## src/rtl/qspi_fifo_pkg.sv

```systemverilog
// Shared constants and helpers for the QSPI TX/RX data-path FIFOs.
package qspi_fifo_pkg;

  localparam int TX_DATA_WIDTH = 32;
  localparam int TX_ADDR_WIDTH = 4;
  localparam int RX_DATA_WIDTH = 32;
  localparam int RX_ADDR_WIDTH = 4;

  // The level counter needs one extra bit so that a completely full FIFO (DEPTH) fits.
  function automatic int level_width(input int addr_width);
    return addr_width + 1;
  endfunction

endpackage

```

## src/rtl/qspi_fifo_ext_if.sv

```systemverilog
// Push/pop and status bundle between the front end (master) and the FIFO (slave).
interface qspi_fifo_ext_if
  import qspi_fifo_pkg::*;
#(
  parameter int DATA_WIDTH = 32,
  parameter int ADDR_WIDTH = 4
) ();

  logic                                 flush;
  logic                                 clr_err;
  logic                                 wr_en;
  logic [DATA_WIDTH-1:0]                wr_data;
  logic                                 rd_en;
  logic [DATA_WIDTH-1:0]                rd_data;
  logic                                 full;
  logic                                 empty;
  logic                                 almost_full;
  logic                                 almost_empty;
  logic [level_width(ADDR_WIDTH)-1:0]   level;
  logic                                 overflow;
  logic                                 underflow;

  modport master (
    output flush, clr_err, wr_en, wr_data, rd_en,
    input  rd_data, full, empty, almost_full, almost_empty, level, overflow, underflow
  );

  modport slave (
    input  flush, clr_err, wr_en, wr_data, rd_en,
    output rd_data, full, empty, almost_full, almost_empty, level, overflow, underflow
  );

endinterface

```

## src/rtl/qspi_fifo_ram.sv

```systemverilog
// FIFO storage: one synchronous write port and one asynchronous read port.
module qspi_fifo_ram #(
  parameter int DATA_WIDTH = 32,
  parameter int ADDR_WIDTH = 4
) (
  input  logic                  clk,
  input  logic                  we,
  input  logic [ADDR_WIDTH-1:0] waddr,
  input  logic [DATA_WIDTH-1:0] wdata,
  input  logic [ADDR_WIDTH-1:0] raddr,
  output logic [DATA_WIDTH-1:0] rdata
);

  logic [DATA_WIDTH-1:0] mem [2**ADDR_WIDTH];

  always_ff @(posedge clk) begin
    if (we) mem[waddr] <= wdata;
  end

  assign rdata = mem[raddr];

endmodule

```

## src/rtl/qspi_fifo_ext.sv

```systemverilog
// Parametrised single-clock FIFO with FWFT option, thresholds, occupancy and sticky errors.
module qspi_fifo_ext
  import qspi_fifo_pkg::*;
#(
  parameter int DATA_WIDTH = TX_DATA_WIDTH,
  parameter int ADDR_WIDTH = TX_ADDR_WIDTH,
  parameter int FWFT       = 0,
  parameter int AF_THRESH  = (1 << ADDR_WIDTH) - 1,
  parameter int AE_THRESH  = 1
) (
  input logic            clk,
  input logic            reset,
  qspi_fifo_ext_if.slave bus
);

  localparam int DEPTH   = 1 << ADDR_WIDTH;
  localparam int LEVEL_W = level_width(ADDR_WIDTH);

  logic [ADDR_WIDTH-1:0] wptr, rptr;
  logic [LEVEL_W-1:0]    level_q, next_level;
  logic                  full_q, empty_q, af_q, ae_q;
  logic                  ovf_q, unf_q;
  logic                  push_ok, pop_ok;
  logic [DATA_WIDTH-1:0] ram_rdata;

  assign push_ok = bus.wr_en & ~full_q  & ~bus.flush & ~reset;
  assign pop_ok  = bus.rd_en & ~empty_q & ~bus.flush & ~reset;

  always_comb begin
    next_level = level_q;
    case ({push_ok, pop_ok})
      2'b10:   next_level = level_q + 1'b1;
      2'b01:   next_level = level_q - 1'b1;
      default: next_level = level_q;
    endcase
  end

  always_ff @(posedge clk) begin
    if (reset || bus.flush) begin
      wptr    <= '0;
      rptr    <= '0;
      level_q <= '0;
      full_q  <= 1'b0;
      empty_q <= 1'b1;
      af_q    <= 1'b0;
      ae_q    <= 1'b1;
    end else begin
      if (push_ok) wptr <= wptr + 1'b1;
      if (pop_ok)  rptr <= rptr + 1'b1;
      level_q <= next_level;
      full_q  <= (next_level == LEVEL_W'(DEPTH));
      empty_q <= (next_level == '0);
      af_q    <= (next_level >= LEVEL_W'(AF_THRESH));
      ae_q    <= (next_level <= LEVEL_W'(AE_THRESH));
    end
  end

  // Sticky errors survive flush; a new error in the same cycle as clr_err wins.
  always_ff @(posedge clk) begin
    if (reset) begin
      ovf_q <= 1'b0;
      unf_q <= 1'b0;
    end else begin
      ovf_q <= (bus.wr_en & full_q  & ~bus.flush) | (ovf_q & ~bus.clr_err);
      unf_q <= (bus.rd_en & empty_q & ~bus.flush) | (unf_q & ~bus.clr_err);
    end
  end

  qspi_fifo_ram #(
    .DATA_WIDTH (DATA_WIDTH),
    .ADDR_WIDTH (ADDR_WIDTH)
  ) u_ram (
    .clk   (clk),
    .we    (push_ok),
    .waddr (wptr),
    .wdata (bus.wr_data),
    .raddr (rptr),
    .rdata (ram_rdata)
  );

  generate
    if (FWFT != 0) begin : g_fwft
      assign bus.rd_data = empty_q ? '0 : ram_rdata;
    end else begin : g_reg
      logic [DATA_WIDTH-1:0] rd_q;
      always_ff @(posedge clk) begin
        if (reset || bus.flush) rd_q <= '0;
        else if (pop_ok)        rd_q <= ram_rdata;
      end
      assign bus.rd_data = rd_q;
    end
  endgenerate

  assign bus.full         = full_q;
  assign bus.empty        = empty_q;
  assign bus.almost_full  = af_q;
  assign bus.almost_empty = ae_q;
  assign bus.level        = level_q;
  assign bus.overflow     = ovf_q;
  assign bus.underflow    = unf_q;

endmodule
```

## src/flat_wrapper.sv

```systemverilog
// flat-port wrapper written by rule: the top's interface ports become plain ports
module qspi_fifo_ext_flat import qspi_fifo_pkg::*;
#(
  parameter int DATA_WIDTH = TX_DATA_WIDTH,
  parameter int ADDR_WIDTH = TX_ADDR_WIDTH,
  parameter int FWFT       = 0,
  parameter int AF_THRESH  = (1 << ADDR_WIDTH) - 1,
  parameter int AE_THRESH  = 1
)
  (clk, reset, bus_flush, bus_clr_err, bus_wr_en, bus_wr_data, bus_rd_en, bus_rd_data, bus_full, bus_empty, bus_almost_full, bus_almost_empty, bus_level, bus_overflow, bus_underflow);
  qspi_fifo_ext_if #(.DATA_WIDTH(DATA_WIDTH), .ADDR_WIDTH(ADDR_WIDTH)) bus_i ();
  input logic clk;
  input logic reset;
  input wire logic [$bits(bus_i.flush)-1:0] bus_flush;
  input wire logic [$bits(bus_i.clr_err)-1:0] bus_clr_err;
  input wire logic [$bits(bus_i.wr_en)-1:0] bus_wr_en;
  input wire logic [$bits(bus_i.wr_data)-1:0] bus_wr_data;
  input wire logic [$bits(bus_i.rd_en)-1:0] bus_rd_en;
  output wire logic [$bits(bus_i.rd_data)-1:0] bus_rd_data;
  output wire logic [$bits(bus_i.full)-1:0] bus_full;
  output wire logic [$bits(bus_i.empty)-1:0] bus_empty;
  output wire logic [$bits(bus_i.almost_full)-1:0] bus_almost_full;
  output wire logic [$bits(bus_i.almost_empty)-1:0] bus_almost_empty;
  output wire logic [$bits(bus_i.level)-1:0] bus_level;
  output wire logic [$bits(bus_i.overflow)-1:0] bus_overflow;
  output wire logic [$bits(bus_i.underflow)-1:0] bus_underflow;
  assign bus_i.flush = bus_flush;
  assign bus_i.clr_err = bus_clr_err;
  assign bus_i.wr_en = bus_wr_en;
  assign bus_i.wr_data = bus_wr_data;
  assign bus_i.rd_en = bus_rd_en;
  assign bus_rd_data = bus_i.rd_data;
  assign bus_full = bus_i.full;
  assign bus_empty = bus_i.empty;
  assign bus_almost_full = bus_i.almost_full;
  assign bus_almost_empty = bus_i.almost_empty;
  assign bus_level = bus_i.level;
  assign bus_overflow = bus_i.overflow;
  assign bus_underflow = bus_i.underflow;
  qspi_fifo_ext #(.DATA_WIDTH(DATA_WIDTH), .ADDR_WIDTH(ADDR_WIDTH), .FWFT(FWFT), .AF_THRESH(AF_THRESH), .AE_THRESH(AE_THRESH)) u_core (.clk(clk), .reset(reset), .bus(bus_i));
endmodule
```

## config.mk

```make
export PLATFORM = ihp-sg13g2
export DESIGN_NAME = qspi_fifo_ext_flat
export DESIGN_NICKNAME = d
export VERILOG_FILES = /design/src/rtl/qspi_fifo_pkg.sv /design/src/rtl/qspi_fifo_ext_if.sv /design/src/rtl/qspi_fifo_ram.sv /design/src/rtl/qspi_fifo_ext.sv /design/src/flat_wrapper.sv
export SDC_FILE = /design/constraint.sdc
export NUM_CORES = 1
export LEC_CHECK = 0
export CAP_MARGIN = 20
export CORE_MARGIN = 22
export CORE_UTILIZATION = 50
export DETAILED_ROUTE_END_ITERATION = 12
export DONT_BUFFER_PORTS = 1
export GPL_TIMING_DRIVEN = 0
export HOLD_SLACK_MARGIN = 0.06
export MAX_ROUTING_LAYER = Metal4
export PLACE_DENSITY = 0.66
export SLEW_MARGIN = 40
export SYNTH_ARGS = -nofsm -noshare
export SYNTH_HDL_FRONTEND = slang
export SYNTH_SLANG_ARGS = --single-unit
```

## constraint.sdc

```tcl
create_clock -name clk -period 2.6 [get_ports clk]
set_input_delay 0.52 -clock clk [delete_from_list [all_inputs] [get_ports clk]]
set_output_delay 0.52 -clock clk [all_outputs]
set_load 0.02 [all_outputs]
```

## ihp-sg13g2_excerpts/config.mk

```make
# Excerpt of ihp-sg13g2/config.mk
# The design's config.mk overrides what is set with ?=.
export DONT_USE_CELLS += \
sg13g2_lgcp_1 \
sg13g2_sighold \
sg13g2_slgcp_1 \
sg13g2_dfrbp_2
export IO_PLACER_V ?= Metal2
export IO_PLACER_H ?= Metal3
export MIN_ROUTING_LAYER    ?= Metal2
export MAX_ROUTING_LAYER    ?= Metal5
```

## ihp-sg13g2_excerpts/tech.lef

```lef
# Excerpt of ihp-sg13g2/lef/sg13g2_tech.lef
LAYER Metal2
  TYPE ROUTING ;
  DIRECTION VERTICAL ;
  PITCH 0.48 ;
  WIDTH 0.20 ;
END Metal2
LAYER Metal3
  TYPE ROUTING ;
  DIRECTION HORIZONTAL ;
  PITCH 0.42 ;
  WIDTH 0.20 ;
END Metal3
LAYER Metal4
  TYPE ROUTING ;
  DIRECTION VERTICAL ;
  PITCH 0.48 ;
  WIDTH 0.20 ;
END Metal4
LAYER Metal5
  TYPE ROUTING ;
  DIRECTION HORIZONTAL ;
  PITCH 0.42 ;
  WIDTH 0.20 ;
END Metal5
# Excerpt of ihp-sg13g2/lef/sg13g2_stdcell.lef
SITE CoreSite
  CLASS CORE ;
  SIZE 0.48 BY 3.78 ;
END CoreSite
```

## ihp-sg13g2_excerpts/setRC.tcl

```tcl
# Excerpt of ihp-sg13g2/setRC.tcl
# kohm/um and pF/um, for estimates until the routed wires are extracted.
set_layer_rc -layer Metal2 -resistance 2.53519E-03 -capacitance 1.69121E-04
set_layer_rc -layer Metal3 -resistance 1.54329E-03 -capacitance 1.82832E-04
set_layer_rc -layer Metal4 -resistance 6.31424E-04 -capacitance 1.66454E-04
set_layer_rc -layer Metal5 -resistance 6.84051E-04 -capacitance 8.57431E-05
set_wire_rc -signal -resistance 2.07259E-03 -capacitance 1.73072E-04
set_wire_rc -clock -resistance 2.48603E-03 -capacitance 1.44812E-04
```

## ihp-sg13g2_excerpts/cells.lib

```liberty
/* Parts of the Liberty data used for synthesis and timing (excerpt, values as in the source).
   Cells: for some kinds of gate, the type with the most total area after synthesis of the first
   run. Some cells of the worst setup path after synthesis of the first run are included. Delay
   tables are given for some arcs of that path, cut to the rows and columns near its slews and
   loads. Of an arc's conditions, only those that set its delay on the path are kept. Everything
   else is left out. */
/* ihp-sg13g2/lib/sg13g2_stdcell_typ_1p20V_25C.lib */
library (sg13g2_stdcell_typ_1p20V_25C) {
  delay_model : table_lookup;
  capacitive_load_unit (1,pf);
  leakage_power_unit : "1pW";
  time_unit : "1ns";
  voltage_unit : "1V";
  nom_temperature : 25;
  nom_voltage : 1.2;
  operating_conditions (sg13g2_stdcell_typ_1p20V_25C) {
    process : 1;
    temperature : 25;
    voltage : 1.2;
  }
  lu_table_template (TIMING_DELAY_7x7ds1) {
    variable_1 : input_net_transition;
    variable_2 : total_output_net_capacitance;
  }
  cell (sg13g2_buf_1) {
    area : 7.2576;
    cell_leakage_power : 110.317;
    pin (X) {
      direction : "output";
      function : "A";
    }
    pin (A) {
      direction : "input";
      capacitance : 0.00226339;
    }
  }
  cell (sg13g2_buf_16) {
    area : 45.36;
    pin (X) {
      direction : "output";
      function : "A";
      timing () {
        related_pin : "A";
        timing_sense : positive_unate;
        timing_type : combinational;
        cell_rise (TIMING_DELAY_7x7ds1) {
          index_1 ("0.0186, 0.0966, 0.174");
          index_2 ("0.001, 0.3744");
          values ( \
            "0.0559696, 0.129942", \
            "0.09361, 0.168776", \
            "0.118026, 0.195208" \
          );
        }
      }
    }
    pin (A) {
      direction : "input";
      capacitance : 0.0170499;
    }
  }
  cell (sg13g2_buf_8) {
    area : 23.5872;
    pin (X) {
      direction : "output";
      function : "A";
      timing () {
        related_pin : "A";
        timing_sense : positive_unate;
        timing_type : combinational;
        cell_rise (TIMING_DELAY_7x7ds1) {
          index_1 ("0.0966, 0.174, 0.3294");
          index_2 ("0.001, 0.1872");
          values ( \
            "0.0936785, 0.167695", \
            "0.118276, 0.194256", \
            "0.153844, 0.234287" \
          );
        }
      }
    }
    pin (A) {
      direction : "input";
      capacitance : 0.00856578;
    }
  }
  cell (sg13g2_dfrbpq_1) {
    area : 48.9888;
    cell_leakage_power : 510.516;
    pin (Q) {
      direction : "output";
      function : "IQ";
    }
    pin (CLK) {
      direction : "input";
      capacitance : 0.00276968;
    }
    pin (D) {
      direction : "input";
      capacitance : 0.00141962;
    }
    pin (RESET_B) {
      direction : "input";
      capacitance : 0.00508666;
    }
    ff (IQ,IQN) {
      clear : "RESET_B'";
      clocked_on : "CLK";
      next_state : "D";
    }
  }
  cell (sg13g2_mux2_1) {
    area : 18.144;
    cell_leakage_power : 246.339;
    pin (X) {
      direction : "output";
      function : "(!S*A0)+(S*A1)";
      timing () {
        related_pin : "S";
        timing_sense : negative_unate;
        timing_type : combinational;
        when : "(A0 * !A1)";
        cell_fall (TIMING_DELAY_7x7ds1) {
          index_1 ("0.0186, 0.0966, 0.174");
          index_2 ("0.001, 0.0234, 0.039");
          values ( \
            "0.138607, 0.204684, 0.240811", \
            "0.171992, 0.237997, 0.274246", \
            "0.193266, 0.259153, 0.295551" \
          );
        }
      }
    }
    pin (A0) {
      direction : "input";
      capacitance : 0.00278055;
    }
    pin (A1) {
      direction : "input";
      capacitance : 0.00288461;
    }
    pin (S) {
      direction : "input";
      capacitance : 0.00505031;
    }
  }
  cell (sg13g2_nand4_1) {
    area : 10.8864;
    pin (Y) {
      direction : "output";
      function : "!(A*B*C*D)";
      timing () {
        related_pin : "D";
        timing_sense : negative_unate;
        timing_type : combinational;
        cell_fall (TIMING_DELAY_7x7ds1) {
          index_1 ("0.0186, 0.0966");
          index_2 ("0.001, 0.0234, 0.039");
          values ( \
            "0.0829563, 0.26089, 0.383439", \
            "0.108794, 0.289985, 0.412895" \
          );
        }
      }
    }
    pin (A) {
      direction : "input";
      capacitance : 0.00287103;
    }
    pin (B) {
      direction : "input";
      capacitance : 0.00301034;
    }
    pin (C) {
      direction : "input";
      capacitance : 0.00302907;
    }
    pin (D) {
      direction : "input";
      capacitance : 0.00299934;
    }
  }
  cell (sg13g2_nor2_1) {
    area : 7.2576;
    pin (Y) {
      direction : "output";
      function : "!(A+B)";
      timing () {
        related_pin : "B";
        timing_sense : negative_unate;
        timing_type : combinational;
        cell_rise (TIMING_DELAY_7x7ds1) {
          index_1 ("0.0186, 0.0966, 0.174, 0.3294");
          index_2 ("0.001, 0.0234");
          values ( \
            "0.0354437, 0.167884", \
            "0.0583183, 0.203188", \
            "0.0706742, 0.236449", \
            "0.0875366, 0.294866" \
          );
        }
      }
    }
    pin (A) {
      direction : "input";
      capacitance : 0.00304068;
    }
    pin (B) {
      direction : "input";
      capacitance : 0.00291906;
    }
  }
  cell (sg13g2_nor2_2) {
    area : 10.8864;
    pin (Y) {
      direction : "output";
      function : "!(A+B)";
      timing () {
        related_pin : "A";
        timing_sense : negative_unate;
        timing_type : combinational;
        cell_rise (TIMING_DELAY_7x7ds1) {
          index_1 ("0.0186, 0.0966");
          index_2 ("0.001, 0.0234, 0.039");
          values ( \
            "0.0393946, 0.106203, 0.15156", \
            "0.0627281, 0.136898, 0.183051" \
          );
        }
      }
    }
    pin (A) {
      direction : "input";
      capacitance : 0.00580332;
    }
    pin (B) {
      direction : "input";
      capacitance : 0.00560432;
    }
  }
  cell (sg13g2_o21ai_1) {
    area : 9.072;
    cell_leakage_power : 126.64;
    pin (Y) {
      direction : "output";
      function : "!((A1+A2)*B1)";
    }
    pin (A1) {
      direction : "input";
      capacitance : 0.00337155;
    }
    pin (A2) {
      direction : "input";
      capacitance : 0.0033406;
    }
    pin (B1) {
      direction : "input";
      capacitance : 0.00320963;
    }
  }
  cell (sg13g2_or2_1) {
    area : 9.072;
    pin (X) {
      direction : "output";
      function : "(A+B)";
      timing () {
        related_pin : "A";
        timing_sense : positive_unate;
        timing_type : combinational;
        cell_fall (TIMING_DELAY_7x7ds1) {
          index_1 ("0.0186, 0.0966");
          index_2 ("0.001, 0.0234, 0.039");
          values ( \
            "0.0927283, 0.157376, 0.193404", \
            "0.122088, 0.187558, 0.223618" \
          );
        }
      }
    }
    pin (A) {
      direction : "input";
      capacitance : 0.00246875;
    }
    pin (B) {
      direction : "input";
      capacitance : 0.00229712;
    }
  }
}
```

# Word-level counts from Yosys, hierarchy flattened
# Memory sizes are Yosys's and may differ from the RTL's. A register that Yosys moved wholly into a read port is not among the register bits.
# Index checks and enable logic that the tools add are counted.
[totals]
ff_bits = 19
ramBits = 512
input_bits = 38
out_inout_bits = 43
wordCells = 43
memories = 1
[mem_list]
columns = ["name", "words", "word_bits", "rd", "rd_clocked_by_memory_dff", "wr", "line_no", "text"]
rows = [
  ["u_core.u_ram.mem", 16, 32, 1, 1, 1, "qspi_fifo_ram.sv:14", "logic [DATA_WIDTH-1:0] mem [2**ADDR_WIDTH];"],
]
[classes]
n_addsub = 4
order_cmp = 2
eq_ne = 3
muxes = 3
n_bitwise = 19
reduce_logical = 2
[op_table]
columns = ["cell", "n"]
rows = [
  ["$and 1x1->1", 12],
  ["$pmux 5 s2", 1],
  ["$add 4x1->4 const B", 2],
  ["$add 5x1->5 const B", 1],
  ["$eq 5x5->1 const B", 1],
  ["$ge 5x4->1 const B", 1],
  ["$le 5x1->1 const B", 1],
  ["$logic_not 5->1", 1],
  ["$not 1->1", 5],
  ["$sub 5x1->5 const B", 1],
  ["$eq 2x1->1 const B", 1],
  ["$eq 2x2->1 const B", 1],
  ["$mux 1", 2],
  ["$or 1x1->1", 2],
  ["$logic_or 1x1->1", 1],
]

# Depth between registers and ports, before layout
# Gate-level depths: netlist of the first run.
[depth]
ltp_word = 7
depth_mapped = 8
mapped_depth_nobuf = 5

# By module
# A second synthesis of the first run with hierarchy kept.
[hier_totals]
hier_cells = 1712
hier_area_um2 = 48269.6
[modules_own_cells]
columns = ["module", "instances", "cells_per_inst", "area_per_inst_um2", "seq_area_each_um2"]
rows = [
  ["qspi_fifo_ram", 1, 1457, 43846.2, 25082.3],
  ["qspi_fifo_ext", 1, 255, 4423.4, 2498.4],
]

# Worst setup path after synthesis of the first run
# Ideal clock, no wire load.
[synth_path]
path_kind = "in2reg"
startpoint = "input bus_flush"
endpoint = "memory u_core.u_ram.mem[7][10]"
setup_time_ns = 0.122
t_arrival_ns = 1.441
required_ns = 2.478
setup_slack_ns = 1.037
stages = 8
n_path_buf = 3
path_cell_list = "or2_1 buf_4 nor2_2 nand4_1 nor2_1 buf_8 buf_16 mux2_1"
[synth_between]
elab_chain_cells = 5
[synth_lines]
columns = ["item", "line_no", "text"]
rows = [
  ["start, declared", "flat_wrapper.sv:14", "input wire logic [$bits(bus_i.flush)-1:0] bus_flush;"],
  ["$not 1->1", "qspi_fifo_ext.sv:26", "assign push_ok = bus.wr_en & ~full_q & ~bus.flush & ~reset;"],
  ["$and 1x1->1 (2 in a row)", "qspi_fifo_ext.sv:26", ""],
  ["$mux 1", "qspi_fifo_ram.sv:17", "if (we) mem[waddr] <= wdata;"],
  ["$mux 1 (not written as such)", "qspi_fifo_ram.sv:17", ""],
  ["end, declared", "qspi_fifo_ram.sv:14", ""],
]
# No other way between the ends.

# The excerpt's cells in the synthesized netlist of the first run
[synth_cells_by_type]
columns = ["cell", "n", "total_area_um2"]
rows = [
  ["dfrbpq_1", 563, 27580.7],
  ["mux2_1", 513, 9307.9],
  ["buf_1", 120, 870.9],
  ["o21ai_1", 95, 861.8],
  ["nor2_1", 55, 399.2],
  ["buf_8", 15, 353.8],
  ["buf_16", 5, 226.8],
  ["nand4_1", 5, 54.4],
  ["or2_1", 3, 27.2],
  ["nor2_2", 1, 10.9],
  ["types not in the excerpt (24)", 435, 7154.8],
  ["all cells", 1810, 46848.5],
]

# Cell delays on the worst setup path before layout of the first run
# Ideal clock, no wire load.
[synth_path_start]
path_kind = "in2reg"
input_arrival_ns = 0.5200
[synth_path_arcs]
columns = ["cell", "pins", "edges", "input_transition_ns", "fanout", "load_pF", "arc_delay_ns"]
rows = [
  ["or2_1", "A to X", "fall to fall", 0.0000, 1, 0.0036, 0.0930],
  ["buf_4", "A to X", "fall to fall", 0.0293, 10, 0.0349, 0.0911],
  ["nor2_2", "A to Y", "fall to rise", 0.0413, 5, 0.0156, 0.0910],
  ["nand4_1", "D to Y", "rise to fall", 0.0837, 3, 0.0102, 0.1784],
  ["nor2_1", "B to Y", "fall to rise", 0.1502, 1, 0.0087, 0.1217],
  ["buf_8", "A to X", "rise to rise", 0.1094, 5, 0.0622, 0.1222],
  ["buf_16", "A to X", "rise to rise", 0.0473, 10, 0.0510, 0.0798],
  ["mux2_1", "S to X", "rise to fall", 0.0278, 1, 0.0014, 0.1438],
]
[synth_capture]
t_arrival_ns = 1.4410
required_ns = 2.4777
setup_slack_ns = 1.0368

==> results.json, run 1 <==
{
  "yosys.area.top_type": "dfrbpq_1",
  "grt_max_degree": 17,
  "drv_fanout": 1,
  "final_area_um2": 56400,
  "pre_cts_ws_ns": 0.322,
  "min_path_type": "in2reg",
  "syn_inst": 1810,
  "yosys.area.top_type_share_pct": 58.9,
  "cts_max_level": 4,
  "die_x_um": 350,
  "power_density_nw_per_um2": 373,
  "cts_root_buffer": "buf_16",
  "insertion_delay_ns": 0.35,
  "ys_warn_count": 1,
  "post_cts_resized": 0,
  "yosysSeqAreaShare_pct": 58.9,
  "synthTopCellsByArea": "dfrbpq_1, mux2_1, mux4_1",
  "synth_cell_types": 34,
  "fmax_mhz": 453,
  "cts_buffers": 88,
  "finalSetupViolations": 0,
  "grt_pass1_vias": 17200,
  "cp.arrival_ns": 2.42,
  "ios": 81,
  "vias": 15900,
  "grt-ovfl-total": 0,
  "cp_common_cell": "buf_1",
  "required_ns": 2.81,
  "antenna_found_initial": 0,
  "wl_per_cell_um": 37.5,
  "place.detailed.hpwl_mm": 76.8,
  "fin_crit_sh_pct": 84.9,
  "hold_buffers": 0,
  "wl_mm": 98.0,
  "place_inst": 2516,
  "violations": "max-fanout violations",
  "cts_tree": "built",
  "die_y_um": 350,
  "first_iter_violations": 826,
  "grt_pass1_wl_mm": 143,
  "vias_per_cell": 6.09,
  "row_count": 80,
  "crit_type": "reg2reg",
  "die-area_um2": 123000,
  "taps": 0,
  "crit_family": "buffers and inverters",
  "cap_violations": 0,
  "clockBufferDepth": 3,
  "ys_ff_latch": 563,
  "cts_setup_buffers": 0,
  "period_minus_slack_ns": 2.21,
  "layout_common_cells": "dfrbpq_1, tiehi, mux2_1",
  "fin_cells": 2614,
  "crit_chain": "buf_2, buf_1, buf_2, buf_1, buf_1, buf_1, mux4_1, a221oi_1, o21ai_1",
  "fin_nets": 2644,
  "rsz0062_at_grt": "no",
  "drive_above_1_share_pct": 7.19,
  "finalPower_uw": 21100,
  "start_util_pct": 50.7,
  "final_max_slew_viol_count": 0,
  "syn_area_per_cell_um2": 25.9,
  "port_buffers": 0,
  "drcViolationCount": 0,
  "ant_nets": 0,
  "syn_area_um2": 46800,
  "hold_violations": 0,
  "path_max_fanout": 8,
  "ir_drop_v": 0.00967,
  "slew_headroom_pct": 75.7,
  "path_clk_slew_ns": 0.03,
  "placed_area_um2": 52000,
  "skew_ns": 0.0190,
  "worstSetupStartpointType": "flop",
  "antennaDiodeCount": 0,
  "tightest_slew_ns": 0.610,
  "cts.sinks": 563,
  "p_leak_uw": 2.65,
  "crit_buf_inv": 6,
  "drt-pass1-iter-count": 4,
  "coreArea_um2": 92500,
  "place.gp.congestion": 0.582,
  "status": "finished with violations",
  "crit_slowest_cell": "buf_1",
  "syn_to_final_growth_pct": 20.4,
  "final.setup.worst_slack_ns": 0.392,
  "cpPeakStageDelay_ns": 0.40,
  "gr-usage-all-layers_pct": 14.5,
  "cp-end-kind": "flop",
  "final.setup.tns_ns": 0
}
[flip-flops by register name (all words and copies together) (netlist names)]
name                     cells
u_core.wptr                  4
u_core.bus.underflow         1
u_core.rptr                  4
u_core.bus.level             5
u_core.bus.almost_empty      1
u_core.bus.rd_data          32
u_core.bus.full              1
u_core.u_ram.mem           512
u_core.bus.almost_full       1
u_core.bus.empty             1
u_core.bus.overflow          1
[area by class of cell]
cell class	instances	area, um2
multi-input cells	1036	17100
tie cells	563	4090
clock buffers	98	4450
fillers	4318	36000
inverters	3	16.3
flip-flops and latches	563	27600
plain buffers	207	2180
repair buffers	144	1050
[power breakdown]
| part | switching (uW) | internal [uW] |
|---|---|---|
| registers | 107 | 12100 |
| logic | 351 | 346 |
| clock network | 2690 | 5470 |
[cell families (layout without fill, tap and decap cells)]
| group | count (synthesis) | count (layout) | share of synthesized area (%) |
|---|---|---|---|
| mux | 610 | 610 | 27.8 |
| compound gates | 166 | 166 | 3.75 |
| other cells | 1 | 563 | 0.0155 |
| buf+inv | 210 | 452 | 4.69 |
| flops | 563 | 563 | 58.9 |
| xor+xnor | 13 | 13 | 0.403 |
| simple gates | 247 | 247 | 4.51 |
[through the flow]
stage               utilization, %  hold WS, ns
CTS                           61.0        0.169
floorplan                        -        0.297
finish                        61.0        0.235
detailed placement            56.2        0.307
global placement              55.1        0.306
global route                  61.0        0.152
[routing by layer]
| metal | GRT usage, % | routed length [um] |
|---|---|---|
| Metal5 | - | 0 |
| Metal4 | 0.290 | 2460 |
| Metal2 | 25.3 | 51900 |
| Metal3 | 17.1 | 43600 |
[cells in the mapped netlist]
| cell | count |
|---|---|
| o21ai_1 | 95 |
| a21oi_1 | 3 |
| mux4_1 | 97 |
| tiehi | 1 |
| a22oi_1 | 31 |
| nand4_1 | 5 |
| nor3_2 | 1 |
| nor2b_1 | 36 |
| or3_1 | 1 |
| xor2_1 | 6 |
| nor4_1 | 3 |
| nor2_2 | 1 |
| and2_1 | 2 |
| nand3_1 | 11 |
| dfrbpq_1 | 563 |
| mux2_1 | 513 |
| xnor2_1 | 7 |
| buf_8 | 15 |
| buf_2 | 45 |
| inv_1 | 3 |
| buf_4 | 22 |
| nor2_1 | 55 |
| nand2_1 | 45 |
| nor3_1 | 9 |
| or2_1 | 3 |
| a21oi_2 | 1 |
| and3_1 | 1 |
| buf_16 | 5 |
| nand3b_1 | 2 |
| buf_1 | 120 |
| and4_1 | 3 |
| a221oi_1 | 34 |
| a21o_1 | 2 |
| nand2b_1 | 69 |
[final timing paths]
check,start,to,slack [ns],cells past startpoint
setup / recovery,u_core.rptr[1],u_core.bus.rd_data[28],0.39,9
hold / removal,reset,u_core.bus.underflow,0.23,1
setup reg to reg,u_core.rptr[1],u_core.bus.rd_data[28],0.39,9
hold reg to reg,u_core.u_ram.mem[6][28],u_core.u_ram.mem[6][28],0.31,1
[worst register-to-register path: cells and delay by family (launching register included)]
family	cells	stage delay [ns]
buffers and inverters	6	1.43
multiplexers	1	0.24
AO/OA/AOI/OAI	2	0.23
flip-flops	1	0.17
No activity file was read; power rests on OpenSTA's default activity.
==> run 2, diff against run 1 <==
- clock period: 2.6 -> 2.1 ns (I/O delays scaled with it)
==> run 2 against run 1 <==
  * The run still ends with max-fanout violations unresolved
  * First-iteration DRC count decreased by 0.12%
  * Clock skew rose by 0.0012 ns
  * Critical path depth stayed put
  * Wire length grew 0.11%
  * Sequential power increased by 24%
  * Flip-flop and latch count stayed put
  * Combinational power rose by 24%
  * Clock power rose by 24%
  * Worst setup slack worse by 0.34 ns
  * Maximum frequency up 7.8%
  * Count of clock-buffer cells in the layout stayed put
  * Highest routed layer unchanged
==> results.json, run 2 (synthesis results as in run 1) <==
{
  "status": "finished with violations",
  "violations": "max-fanout violations",
  "path_max_fanout": 8,
  "syn_to_final_growth_pct": 20.5,
  "coreArea_um2": 92500,
  "whs_ns": 0.198,
  "finalSetupViolations": 0,
  "cts_tree": "built",
  "rsz0062_at_grt": "no",
  "clockBufferDepth": 3,
  "die_x_um": 350,
  "ant_nets": 0,
  "row_count": 80,
  "antenna_found_initial": 0,
  "fin_nets": 2645,
  "cp-end-kind": "flop",
  "slew_headroom_pct": 77.0,
  "fin_cells": 2615,
  "path_clk_slew_ns": 0.03,
  "place.gp.congestion": 0.582,
  "final.setup.tns_ns": 0,
  "crit_slowest_cell": "buf_1",
  "cts_max_level": 4,
  "grt_pass1_vias": 17200,
  "metal4_length_mm": 2.50,
  "wl_metal2_mm": 52.0,
  "metal3_length_mm": 43.6,
  "crit_type": "reg2reg",
  "crit_chain": "buf_2, buf_1, buf_2, buf_1, buf_1, buf_2, mux4_1, a221oi_1, o21ai_1",
  "power_density_nw_per_um2": 462,
  "fmax_mhz": 488,
  "grt-ovfl-total": 0,
  "largest_reg_flops": 512,
  "first_iter_violations": 825,
  "place.detailed.hpwl_mm": 76.8,
  "drive_above_1_share_pct": 7.76,
  "gr-usage-all-layers_pct": 14.5,
  "wl_mm": 98.1,
  "required_ns": 2.31,
  "final_max_slew_viol_count": 0,
  "drcViolationCount": 0,
  "layout_common_cells": "dfrbpq_1, tiehi, mux2_1",
  "cpPeakStageDelay_ns": 0.30,
  "taps": 0,
  "drv_fanout": 1,
  "start_util_pct": 50.7,
  "cts_root_buffer": "buf_16",
  "period_minus_slack_ns": 2.05,
  "skew_ns": 0.0202,
  "antennaDiodeCount": 0,
  "min_path_type": "in2reg",
  "drt-pass1-iter-count": 5,
  "tightest_slew_ns": 0.576,
  "cap_violations": 0,
  "vias": 15900,
  "hold_violations": 0,
  "p_leak_uw": 2.65,
  "vias_per_cell": 6.10,
  "grt_pass1_wl_mm": 143,
  "die_y_um": 350,
  "cts.sinks": 563,
  "cp.arrival_ns": 2.26,
  "cts_buffers": 88,
  "wl_per_cell_um": 37.5,
  "rrSetupSlack_ns": 0.05,
  "ir_drop_v": 0.0120,
  "worstSetupStartpointType": "flop",
  "grt_max_degree": 17,
  "die-area_um2": 123000,
  "ios": 81,
  "port_buffers": 0,
  "fin_crit_sh_pct": 97.5,
  "place_inst": 2516,
  "insertion_delay_ns": 0.35,
  "largest_register": "u_core.u_ram.mem"
}
-- run 2: cell types whose count changed in the layout (fill, tap and decap cells not counted), sizes merged --
cell,before,now
dlygate4sd3,0,1
-- run 2: area by class of cell --
class,instances,area (um2)
fillers,4315,36000
repair buffers,145,1090
plain buffers,207,2180
clock buffers,98,4450
flip-flops and latches,563,27600
multi-input cells,1036,17100
inverters,3,16.3
tie cells,563,4090
-- run 2: per-layer routing --
layer   vias up  track usage (%)  part of all wire [%]
Metal5        -                -                     0
Metal4        0            0.290                   2.6
Metal2     7540             25.3                    53
Metal1     8128                -                     -
Metal3      275             17.1                    44
-- run 2: worst paths after layout --
path                           start                      end  cells after the start
max                   u_core.rptr[1]   u_core.bus.rd_data[28]                      9
min                        bus_rd_en     u_core.bus.underflow                      2
max reg2reg           u_core.rptr[1]   u_core.bus.rd_data[28]                      9
min reg2reg  u_core.u_ram.mem[6][18]  u_core.u_ram.mem[6][18]                      1
-- run 2: what timing repair did --
item	in CTS	in global routing
gates resized for setup	3	12
hold buffers	0	1
setup buffers	0	0
endpoints found under the hold margin	0	2
endpoints found under the setup margin	11	41
-- run 2: where the power goes --
group | total [uW] | internal, uW | switching [uW]
sequential | 15100 | 15000 | 133
clock | 10100 | 6770 | 3330
combinational | 863 | 429 | 433
-- run 2: stage by stage --
step / util, % / power [uW] / instance area, um2 / worst slack, ns
4_1_cts: 61.0 / 26100 / 56400 / 0.0567
2_1_floorplan: - / 15900 / 50900 / 0.637
3_3_place_gp: 55.1 / 16000 / 50900 / 0.360
6_report: 61.1 / 26100 / 56500 / 0.0524
5_1_grt: 61.1 / 26600 / 56500 / 0.00211
3_5_place_dp: 56.2 / 16100 / 52000 / -0.0783
-- run 2: critical path, delay by kind of cell, from the launching register on --
family	cells	cell delay [ns]
compound gates	2	0.23
buf+inv	6	1.32
flops	1	0.17
mux	1	0.20
==> run 3, diff against run 2 <==
- BUFFER_PORTS_ARGS: unset -> -buffer_cell sg13g2_buf_2
- DONT_BUFFER_PORTS: 1 -> unset
- PLACE_DENSITY: 0.66 -> 0.67
- clock period: 2.1 -> 2.3 ns (I/O delays scaled with it)
==> run 3 against run 2 <==
  * The run still ends with max-fanout violations unresolved
  * Non-clock buffer count up 47
  * Clock skew decreased by 0.012 ns
  * Critical path depth unchanged
  * Die area stayed put
  * Core utilization rose by 0.42 points
  * Total power decreased by 8.8%
  * Critical path type unchanged
  * Critical endpoint is now u_core.bus.rd_data[27]
==> results.json, run 3 (synthesis results as in run 1) <==
{
  "status": "finished with violations",
  "violations": "max-fanout violations",
  "place.detailed.hpwl_mm": 74.7,
  "cap_violations": 0,
  "syn_to_final_growth_pct": 21.4,
  "drive_above_1_share_pct": 8.87,
  "drv_fanout": 1,
  "cts_setup_buffers": 0,
  "start_util_pct": 50.7,
  "die-area_um2": 123000,
  "finalSetupViolations": 0,
  "wl_metal2_mm": 50.2,
  "cts_buffers": 88,
  "final_max_slew_viol_count": 0,
  "ios": 81,
  "fmax_mhz": 469,
  "crit_slowest_cell": "buf_1",
  "taps": 0,
  "crit_buf_inv": 6,
  "cpPeakStageDelay_ns": 0.38,
  "cp.arrival_ns": 2.34,
  "required_ns": 2.51,
  "min_from": "reset",
  "die_x_um": 350,
  "wl_per_cell_um": 36.0,
  "nFillCells": 4283,
  "clockBufferDepth": 3,
  "vias": 15900,
  "power_density_nw_per_um2": 419,
  "path_clk_slew_ns": 0.03,
  "p_leak_uw": 2.63,
  "drcViolationCount": 0,
  "vias_per_cell": 5.99,
  "metal4_length_mm": 2.37,
  "cp_common_cell": "buf_1",
  "gr-usage-metal3_pct": 16.8,
  "cts_tree": "built",
  "gr-usage-all-layers_pct": 14.0,
  "critPathLaunch": "u_core.rptr[1]",
  "grt_max_degree": 17,
  "tightest_slew_ns": 0.569,
  "layout_common_cells": "dfrbpq_1, tiehi, mux2_1",
  "die_y_um": 350,
  "drt-pass1-iter-count": 5,
  "grt_pass1_vias": 17300,
  "crit_type": "reg2reg",
  "path_max_fanout": 8,
  "final_area_um2": 56900,
  "slew_headroom_pct": 77.3,
  "metal4_usage_pct": 0.287,
  "place.gp.congestion": 0.584,
  "grt_pass1_wl_mm": 139,
  "cts_max_level": 4,
  "placed_area_um2": 52400,
  "wl_mm": 95.8,
  "hold_buffers": 0,
  "utilization_pct": 61.5,
  "crit_family": "buffers and inverters",
  "seq_area_um2": 27600,
  "first_iter_violations": 722,
  "largest_reg_flops": 512,
  "grt_busiest_layer": "Metal2",
  "port_buffers": 48,
  "cp-end-kind": "flop",
  "largest_register": "u_core.u_ram.mem",
  "period_minus_slack_ns": 2.13,
  "cts_root_buffer": "buf_16",
  "fin_nets": 2692,
  "rsz0062_at_grt": "no",
  "grt-ovfl-total": 0,
  "final.setup.tns_ns": 0,
  "antenna_found_initial": 0,
  "metal3_length_mm": 43.2,
  "cts.sinks": 563,
  "post_cts_resized": 0,
  "worstSetupStartpointType": "flop",
  "fin_crit_sh_pct": 92.8,
  "min_path_type": "in2reg",
  "ir_drop_v": 0.0153,
  "multi_input_area_um2": 17100,
  "skew_ns": 0.00854,
  "insertion_delay_ns": 0.34,
  "grtUsagemetal2_pct": 24.4,
  "antennaDiodeCount": 0,
  "r2r_start": "u_core.rptr[1]",
  "row_count": 80,
  "crit_chain": "buf_2, buf_1, buf_2, buf_1, buf_1, buf_1, mux4_1, a221oi_1, o21ai_1",
  "ant_nets": 0,
  "hold_violations": 0,
  "coreArea_um2": 92500
}
==> run 3: path summary, 6_finish.rpt <==
check,to,slack [ns],depth (start not counted)
max,u_core.bus.rd_data[27],0.17,9
max reg2reg,u_core.bus.rd_data[27],0.17,9
min,u_core.bus.overflow,0.26,2
min reg2reg,u_core.bus.overflow,0.29,2
==> run 3: where the power goes <==
part	internal (uW)	switching (uW)
logic	402	409
clock network	6180	3020
registers	13700	107
total	20300	3530
==> run 3: final cells by class <==
type / instances / area share (%)
sequential: 563 / 48.5
multi-input combinational: 1036 / 30.0
clock buffer: 98 / 7.82
tie: 563 / 7.19
buffer: 207 / 3.83
timing repair buffer: 192 / 2.60
inverter: 3 / 0.0287
==> run 3: stage by stage <==
| stage | total power [uW] | hold slack (ns) | instances | setup slack [ns] |
|---|---|---|---|---|
| after floorplan | 14500 | 0.297 | 2372 | 0.797 |
| after global placement | 14600 | 0.289 | 2420 | 0.396 |
| after detailed placement | 14700 | 0.289 | 2564 | 0.0105 |
| after CTS | 23800 | 0.198 | 2662 | 0.176 |
| after global routing | 24300 | 0.201 | 2662 | 0.0186 |
| final | 23800 | 0.257 | 2662 | 0.167 |
==> run 3: worst reg2reg max path, stage by stage (launching register included) <==
cell,delay [ns]
dfrbpq_1,0.17
buf_2,0.09
buf_1,0.20
buf_2,0.19
buf_1,0.27
buf_1,0.25
buf_1,0.38
mux4_1,0.22
a221oi_1,0.15
o21ai_1,0.08
==> run 3: per-layer routing <==
layer | share of wire [%] | up-vias
Metal5 | 0 | -
Metal4 | 2.5 | 0
Metal3 | 45 | 263
Metal2 | 52 | 7457
Metal1 | - | 8217
